**config.mk**
```make
export PLATFORM = asap7
export DESIGN_NAME = seq_detector_cnt
export DESIGN_NICKNAME = d
export VERILOG_FILES = /design/src/rtl/seq_det_pkg.sv /design/src/rtl/sat_counter.sv /design/src/rtl/seq_detector_cnt.sv
export SDC_FILE = /design/constraint.sdc
export NUM_CORES = 1
export LEC_CHECK = 0
export BUFFER_PORTS_ARGS = -buffer_cell BUFx2_ASAP7_75t_R
export CAP_MARGIN = 20
export CELL_PAD_IN_SITES_DETAIL_PLACEMENT = 1
export CELL_PAD_IN_SITES_GLOBAL_PLACEMENT = 2
export CORE_UTILIZATION = 33
export CORNER = BC
export DETAILED_ROUTE_END_ITERATION = 8
export PLACE_DENSITY_LB_ADDON = 0.1
export SYNTH_ARGS = -nofsm -noshare
export SYNTH_HDL_FRONTEND = slang
export SYNTH_SLANG_ARGS = --single-unit
```
**constraint.sdc**
```tcl
# times in ps, capacitances in fF
create_clock -name clk -period 195 [get_ports clk]
set_input_delay 0 -clock clk [delete_from_list [all_inputs] [get_ports clk]]
set_output_delay 0 -clock clk [all_outputs]
set_load 3 [all_outputs]
```
**src/rtl/seq_det_pkg.sv**
```systemverilog
// Shared types and defaults for the serial pattern detector.
package seq_det_pkg;

  typedef enum logic [1:0] {IDLE, ARM, RUN} state_t;

  localparam int          DEF_PAT_W   = 3;
  localparam int          DEF_CNT_W   = 10;
  localparam logic [15:0] DEF_PAT_RST = 16'b010;

  // Fill counter must hold 0..PAT_W inclusive.
  function automatic int fill_w(input int pat_w);
    return $clog2(pat_w + 1);
  endfunction

endpackage

```
**src/rtl/sat_counter.sv**
```systemverilog
// Match counter with synchronous clear; saturates when SEQ_DET_SAT_EN is defined, wraps otherwise.
module sat_counter #(
  parameter int CNT_W = 10
) (
  input  logic             clk,
  input  logic             rst,
  input  logic             inc,
  input  logic             clr,
  output logic [CNT_W-1:0] count,
  output logic             sat
);

  localparam logic [CNT_W-1:0] MAX = '1;

  // Clear is applied before the increment, so clr+inc lands on 1.
  logic [CNT_W-1:0] base;
  assign base = clr ? '0 : count;

`ifdef SEQ_DET_SAT_EN
  always_ff @(posedge clk or posedge rst) begin
    if (rst) begin
      count <= '0;
      sat   <= 1'b0;
    end else begin
      if (inc && base != MAX) count <= base + CNT_W'(1);
      else                    count <= base;
      sat <= (clr ? 1'b0 : sat) | (inc && base == MAX - CNT_W'(1));
    end
  end
`else
  always_ff @(posedge clk or posedge rst) begin
    if (rst) count <= '0;
    else     count <= base + CNT_W'(inc);
  end
  assign sat = 1'b0;
`endif

endmodule

```
**src/rtl/seq_detector_cnt.sv**
```systemverilog
// Serial pattern detector with loadable pattern, overlap select and match counter.
// Optional saturating counter behaviour is selected by the SEQ_DET_SAT_EN macro.
module seq_detector_cnt
  import seq_det_pkg::*;
#(
  parameter int             PAT_W   = DEF_PAT_W,
  parameter int             CNT_W   = DEF_CNT_W,
  parameter logic [PAT_W-1:0] PAT_RST = PAT_W'(DEF_PAT_RST)
) (
  input  logic             clk,
  input  logic             rst,
  input  logic             en,
  input  logic             x,
  input  logic             load,
  input  logic [PAT_W-1:0] pat_in,
  input  logic             overlap,
  input  logic             clr_count,
  output logic             y,
  output logic [CNT_W-1:0] count,
  output logic             sat,
  output logic             busy
);

  localparam int FW = fill_w(PAT_W);

  state_t           state;
  logic [PAT_W-1:0] pat, hist, hist_n;
  logic [FW-1:0]    fill;
  logic             match;

  assign hist_n = {hist[PAT_W-2:0], x};

  // fill >= PAT_W-1 before the edge means this sample completes a full window.
  assign match = en && !load && (fill >= FW'(PAT_W - 1)) && (hist_n == pat);

  always_ff @(posedge clk or posedge rst) begin
    if (rst) begin
      state <= IDLE;
      pat   <= PAT_RST;
      hist  <= '0;
      fill  <= '0;
      y     <= 1'b0;
    end else begin
      y <= match;
      if (load) begin
        pat   <= pat_in;
        hist  <= '0;
        fill  <= '0;
        state <= ARM;
      end else if (en) begin
        if (match && !overlap) begin
          hist  <= '0;
          fill  <= '0;
          state <= ARM;
        end else begin
          hist <= hist_n;
          if (fill < FW'(PAT_W)) fill <= fill + FW'(1);
          state <= (fill >= FW'(PAT_W - 1)) ? RUN : ARM;
        end
      end
    end
  end

  assign busy = (state != IDLE);

  sat_counter #(.CNT_W(CNT_W)) u_cnt (
    .clk   (clk),
    .rst   (rst),
    .inc   (match),
    .clr   (clr_count),
    .count (count),
    .sat   (sat)
  );

endmodule

```
After elaboration in Yosys (flattened, before gate mapping). Index checks and enable logic that the tools add are counted.

Eq/ne operators: 1. $add $sub $neg: 2. Reduce and logical (&&, ||, !) cells: 10. Mux-type cells: 12. Magnitude comparators: 2.

Operators by type and width (number): 2-to-1 mux 2 bit (11); adder 10 x 1 -> 10 bit (1); 2-to-1 mux 10 bit (1); logical AND 1 bit (4); nonzero test 2 bit (2); equality test 3 bit (1); nonzero test 3 bit (1); adder 2 x 1 -> 2 bit (second input constant) (1); greater-or-equal comparator 2 bit (second input constant) (1); zero test 1 bit (2); < comparator 2 bit (second input constant) (1); AND reduction 2 bit (1).

Output and inout port bits: 13. Input bits: 10. Word-level logic and storage cells: 33. Bits in registers: 20.

Longest topological paths before layout. Gate-level depths: netlist of run 1.

Depth in word-level cells: 8. Depth in mapped cells: 6. Depth with buffers taken out: 4.

Cells and area by module. Synthesis of run 1 repeated with hierarchy kept, for this count alone.

Cells, all modules: 113. Area, all modules: 16.169 sq um.

By module, submodules not included: sat_counter (cells each 65, times used 1, seq. area each 3.791 sq um, area an instance 8.806 sq um); seq_detector_cnt (cells each 48, times used 1, seq. area each 3.791 sq um, area an instance 7.363 sq um).

Least setup slack after synthesis of run 1. OpenSTA, ideal clock, no wires.

Path type: flip-flop to flip-flop. From: register pat[1]. To: register u_cnt.count[4]. Data required time: 180.3 ps. Buffers on the path: 1. Setup slack: 4.1 ps. Library setup time: 14.7 ps. Cell stages (with the launch flop): 6. Period minus slack after synthesis: 190.9 ps. Data arrival time: 176.3 ps. Path through: DFFASRHQNx1 -> XOR2x2 -> OR5x1 -> BUFx2 -> OR3x1 -> XOR2x2.

Longest elaborated chain between the ends: 3.

RTL lines: start, declared (RTL line seq_detector_cnt.sv:27) `logic [PAT_W-1:0] pat, hist, hist_n;`; start signal, assigned (RTL line seq_detector_cnt.sv:46) `pat <= pat_in;`; equality test 3 bit (RTL line seq_detector_cnt.sv:34) `assign match = en && !load && (fill >= FW'(PAT_W - 1)) && (hist_n == pat);`; logical AND 1 bit (RTL line seq_detector_cnt.sv:34); adder 10 x 1 -> 10 bit (RTL line sat_counter.sv:33) `else count <= base + CNT_W'(inc);`; end signal, assigned (RTL line sat_counter.sv:33); end, declared (RTL line sat_counter.sv:9) `output logic [CNT_W-1:0] count,`.

Every way passes these cells. A chain may end at the register's enable or synchronous reset.

Worst setup path in the final report of run 1.
From: register pat[0]. To: register u_cnt.count[8].

The elaborated chain is that of the path after synthesis.

==> impl_metrics.tcl, run 1 <==
set metrics [dict create \
    ant_nets 0 \
    drv_cap 0 \
    preCtsSetupSlack_ps 4.694 \
    register_area_um2 7.582 \
    power_leakage_nw 12.17 \
    clk_pin_slew_ps 30 \
    hold_violations 0 \
    finalSetupTns_ps 0 \
    ys_seq_elements 20 \
    crit-reg2reg-launch "pat[0]" \
    synth_cells 124 \
    vias 1296 \
    crit_fanout 9 \
    insertedDiodeCount 0 \
    fp.dieH_um 9.299 \
    wirelength_um 351 \
    gp_congestion 0.5153 \
    first_global_vias 1300 \
    regToRegSetupSlack_ps 6 \
    fmax_mhz 5295 \
    netlist.area_leader.share_pct 43.12 \
    hold-worst-slack_ps 1.682 \
    yosysWarnings 1 \
    cts_tree "built" \
    grt_max_degree 21 \
    syn_avg_cell_area_um2 0.1418 \
    syn_to_final_growth_pct 34.00 \
    cts_post_setup_buffers_inserted 0 \
    final.setup_skew_ps 3.377 \
    rsz0062_at_grt "false" \
    viasPerCell 5.378 \
    hold_end "u_cnt.count[9]" \
    cpMaxStageDelayCell "DFFASRHQNx1" \
    grt_pass1_wl_um 580 \
    post-synth-top-count-cell "INVx1" \
    chipWidth_um 9.299 \
    layout_setup_ws_ps 6.137 \
    insertion_delay_ps 35 \
    fillCellCount 382 \
    layout-drive-gt1-share_pct 41.80 \
    hold_path_depth 4 \
    die-area_um2 86.47 \
    hpwlAfterDp_um 263.6 \
    finalCritPeriodShare_pct 96.85 \
    track_usage_pct 5.137 \
    finalSetupViolations 0 \
    yosys.area.top_type "DFFASRHQNx1" \
    period_needed_ps 188.9 \
    multiInputGateArea_um2 8.427 \
    num_rows 26 \
    synth_common_cells "INVx1, DFFASRHQNx1, OR3x1" \
    min_path_type "in2reg" \
    required_ps 229 \
    dp_cells 220 \
    startpoint_type "flop" \
    total_power_mw 0.2399 \
    drt_iter0_markers 19 \
    synth_area_leaders "DFFASRHQNx1, INVx1, OR3x1" \
    wire_per_inst_um 1.456 \
    crit_path_max_incr_delay_ps 56 \
    htree_levels 1 \
    drv_slew 0 \
    min_from "load" \
    yosysSeqAreaShare_pct 43.12 \
    status "finished clean" \
    end_kind "flop" \
    dr.pass1.iters 2 \
    cts_num_sinks 20 \
    peakVddDrop_mv 2.698 \
    reg2reg_to "u_cnt.count[8]" \
    ioPinCount 23 \
    globalRouteOverflowTotal 0 \
    worstPathArrival_ps 222 \
    ys_types 31 \
    path_cells "XNOR2x1, OR5x2, BUFx3, OR4x1, AND3x2" \
    netlist_area_um2 17.58 \
    start_util_pct 34.61 \
    drc 0 \
    tightest_slew_ps 129.6 \
    path_class "reg2reg" \
    slew_headroom_pct 59.49 \
    reg2regPathDepth 5 \
    powerDensity_mw_per_mm2 10180 \
    cts_made_buffers 3 \
    synth_top_flop_cell "DFFASRHQNx1" \
    ctsLongestPathBuffers 2 \
    setup.worst_path.start "pat[0]" \
    clock-root-buffer "BUFx2" \
    core_um2 50.80 \
    nNetsFinal 200 \
    final_cell_count_no_fill 241 \
    io_buffers 21 \
    synthArstFlopShare_pct 100.0 \
]
## what timing repair did
action | 4_1_cts | 5_1_grt
hold endpoints to repair | 33 | 0
gates resized for setup | 0 | 2
endpoints found under the setup margin | 0 | 7
hold buffers | 17 | 0
## power by group
part	switching, mW	internal (mW)	leakage [nW]
Combinational	0.0275	0.0288	9.88
Clock	0.0545	0.0240	0.179
Sequential	0.00388	0.101	2.11
Total	0.0858	0.154	12.2
## critical path, delay by kind of cell (launching register included)
kind	cells	cell delay, ps
and+or+nand+nor	3	90
DFF	1	56
xor gates and xnor gates	1	19
buffers and inverters	1	20
## worst max-delay path by stage
| stage | end |
|---|---|
| after floorplan | u_cnt.count[4] |
| after global placement | state[1] |
| after detailed placement | state[1] |
| after CTS | u_cnt.count[8] |
| after global routing | hist[0] |
| final | u_cnt.count[8] |
## final cells by class
type | count | share of cell area [%]
sequential | 20 | 32.18
tap | 52 | 6.436
multi-input combinational | 72 | 35.77
tie | 21 | 3.899
timing repair buffer | 51 | 16.58
inverter | 21 | 3.899
clock buffer | 3 | 0.9282
clock inverter | 1 | 0.3094
## routing by layer
metal  track usage, %  share of wire (%)  wire (µm)
M3              9.808                 48        170
M5              1.419                2.6          9
M6                  0                  0          0
M7                  0                  0          0
M4              2.157                5.4         19
M2              11.68                 43        151
## cells by family after synthesis
family / count (synthesis) / share of synthesized area, %
compound gates: 17 / 12.35
flops: 20 / 43.12
simple gates: 45 / 25.21
buf+inv: 30 / 9.536
xor+xnor: 10 / 9.287
other cells: 2 / 0.4975
## through the flow
step / cell area [µm²] / utilization, %
6_report: 23.56 / 46.38
5_1_grt: 23.56 / 46.38
2_1_floorplan: 18.41 / -
3_5_place_dp: 21.84 / 43.00
4_1_cts: 23.37 / 46.01
3_3_place_gp: 21.84 / 43.00
## sequential cells by signal, indices dropped and copies added, names as in the netlist
name / count
u_cnt.count: 10
pat: 3
fill: 2
hist: 2
state: 2
y: 1
## cell usage in the layout, fill, tap and decap left out, drive strengths merged
| master | netlist | layout |
|---|---|---|
| BUF | 9 | 54 |
| INV | 21 | 22 |
| DFFASRHQN | 20 | 20 |
| TIEHI | 1 | 20 |
| OR3 | 8 | 8 |
| NOR2 | 7 | 7 |
| AND3 | 6 | 6 |
| XNOR2 | 6 | 6 |
| NAND2 | 5 | 5 |
| OR4 | 5 | 5 |
| OA21 | 4 | 4 |
| XOR2 | 4 | 4 |
| AO32 | 4 | 4 |
| OR2 | 4 | 4 |
| AO21 | 3 | 3 |
| OR5 | 3 | 3 |
| AND4 | 2 | 2 |
| NOR3 | 2 | 2 |
| AO31 | 2 | 2 |
| AND5 | 2 | 2 |
| AOI21 | 1 | 1 |
| OA211 | 1 | 1 |
| AND2 | 1 | 1 |
| OA31 | 1 | 1 |
| OAI21 | 1 | 1 |
| TIELO | 1 | 1 |
(Power assumes the default switching activity.)
==> inputs of run 2 (changes only) <==
--- a/config.mk
+++ b/config.mk
@@ -9,6 +9,7 @@
 export CAP_MARGIN = 20
 export CELL_PAD_IN_SITES_DETAIL_PLACEMENT = 1
 export CELL_PAD_IN_SITES_GLOBAL_PLACEMENT = 2
+export CORE_ASPECT_RATIO = 1.4
 export CORE_UTILIZATION = 33
 export CORNER = BC
 export DETAILED_ROUTE_END_ITERATION = 8
==> run 2 against run 1 <==
Compared with the run above: flip-flop and latch count did not move; clock skew fell by 0.27 ps; die area rose by 0.49%; worst hold slack got worse by 0.78 ps; largest cell class unchanged; critical path type unchanged; first-iteration DRC count did not move; register-to-register slack barely moved; design area rose by 0.93%; core utilization rose by 0.18 points; highest routed layer unchanged; total power rose by 6.1%; combinational power fell by 2%; worst setup slack got worse by 0.71 ps; via count fell by 0.39%.
==> impl_metrics.tcl, run 2 (synthesis results as in run 1) <==
set metrics [dict create \
    drt_iter0_markers 19 \
    drv_cap 0 \
    power_leakage_nw 12.31 \
    crit-reg2reg-launch "pat[0]" \
    final.setup_skew_ps 3.109 \
    register_area_um2 7.582 \
    regMostFlops "u_cnt.count" \
    ctsResizeCount 0 \
    rsz0062_at_grt "false" \
    io_buffers 21 \
    gp_congestion 0.4878 \
    min_path_type "in2reg" \
    status "finished clean" \
    fillCellCount 358 \
    hold_violations 0 \
    final_util_pct 46.56 \
    cts_made_buffers 3 \
    grt_max_degree 21 \
    peakVddDrop_mv 2.444 \
    reg2reg_to "u_cnt.count[4]" \
    track_usage_pct 5.496 \
    start_util_pct 34.43 \
    fmax_mhz 5275 \
    top_regs "u_cnt.count x10, pat x3" \
    multiInputGateArea_um2 8.238 \
    wirelength_um 366 \
    ant_nets 0 \
    setup.worst_path.start "pat[0]" \
    insertedDiodeCount 0 \
    placed_area_um2 22.37 \
    startpoint_type "flop" \
    regToRegSetupSlack_ps 5 \
    wl_m3_um 214 \
    fp.dieH_um 10.64 \
    ctsLongestPathBuffers 2 \
    final_common_cell "BUFx2" \
    powerDensity_mw_per_mm2 10700 \
    cts_hold_buf 14 \
    hpwlAfterDp_um 291.9 \
    chipWidth_um 8.169 \
    nNetsFinal 199 \
    globalRouteOverflowTotal 0 \
    syn_to_final_growth_pct 35.24 \
    layout_setup_ws_ps 5.430 \
    slew_headroom_pct 59.72 \
    die-area_um2 86.89 \
    insertion_delay_ps 35 \
    cts_post_setup_buffers_inserted 0 \
    period_needed_ps 189.6 \
    tightest_slew_ps 128.9 \
    worstPathArrival_ps 213 \
    htree_levels 1 \
    clock-root-buffer "BUFx2" \
    crit_path_max_incr_delay_ps 55 \
    drc 0 \
    viasPerCell 5.164 \
    cpMaxStageDelayCell "DFFASRHQNx1" \
    mostFrequentLayoutCells "BUFx2, INVx1, DFFASRHQNx1, TIEHIx1, BUFx3" \
    core_um2 51.07 \
    vias 1291 \
    cts_num_sinks 20 \
    finalSetupViolations 0 \
    dr.pass1.iters 2 \
    reg2regPathDepth 5 \
    hold-worst-slack_ps 0.9031 \
    total_power_mw 0.2545 \
    largest_reg_flops 10 \
    final_area_um2 23.78 \
    required_ps 218 \
    num_rows 31 \
    finalCritPeriodShare_pct 97.22 \
    path_class "reg2reg" \
    dp_cells 232 \
    setup.worst_path.end "u_cnt.count[4]" \
    layout-drive-gt1-share_pct 40.43 \
    ioPinCount 23 \
    first_global_vias 1359 \
    grt_pass1_wl_um 602 \
    drv_slew 0 \
    wire_per_inst_um 1.464 \
    end_kind "flop" \
    dr_wl_m4_um 14 \
    cts_tree "built" \
    finalSetupTns_ps 0 \
    wl_m2_um 127 \
    final_cell_count_no_fill 250 \
    crit_fanout 10 \
    clk_pin_slew_ps 27 \
    preCtsSetupSlack_ps 9.076 \
    path_cells "XNOR2x1, OR5x1, BUFx6f, OR3x1, XOR2x2" \
]
run 2: worst min-delay path by stage:
stage | startpoint | to | slack (ps) | cells after the start
floorplan | pat_in[0] | pat[0] | 4 | 1
global placement | pat_in[2] | pat[2] | 16 | 2
detailed placement | pat_in[2] | pat[2] | 16 | 2
CTS | load | u_cnt.count[9] | 0.003 | 4
global route | pat_in[1] | pat[1] | 0.2 | 4
finish | load | u_cnt.count[9] | 0.9 | 4
run 2: layout make-up:
| type | count | area share, % |
|---|---|---|
| timing repair buffer | 50 | 16.49 |
| clock buffer | 4 | 1.655 |
| tap | 62 | 7.603 |
| inverter | 21 | 3.863 |
| sequential | 20 | 31.88 |
| tie | 21 | 3.863 |
| multi-input combinational | 72 | 34.64 |
run 2: worst max-delay path, delay by kind of cell, from the launching register on:
kind | cells | cell delay [ps]
DFF | 1 | 55
buffers and inverters | 1 | 19
and+or+nand+nor | 2 | 60
xor gates and xnor gates | 2 | 44
run 2: metal layers:
layer / vias to the layer above / GRT usage (%) / share of wire, %
M1: 516 / - / -
M2: 726 / 9.437 / 35
M3: 32 / 13.58 / 58
M4: 17 / 1.565 / 3.8
M5: 0 / 1.797 / 2.7
M6: 0 / 0 / 0
M7: - / 0 / 0
run 2: report_power, final:
part           internal [mW]  leakage (nW)  switching (mW)
registers              0.101          2.11         0.00379
logic                 0.0283          9.91          0.0268
clock network         0.0440         0.283          0.0503
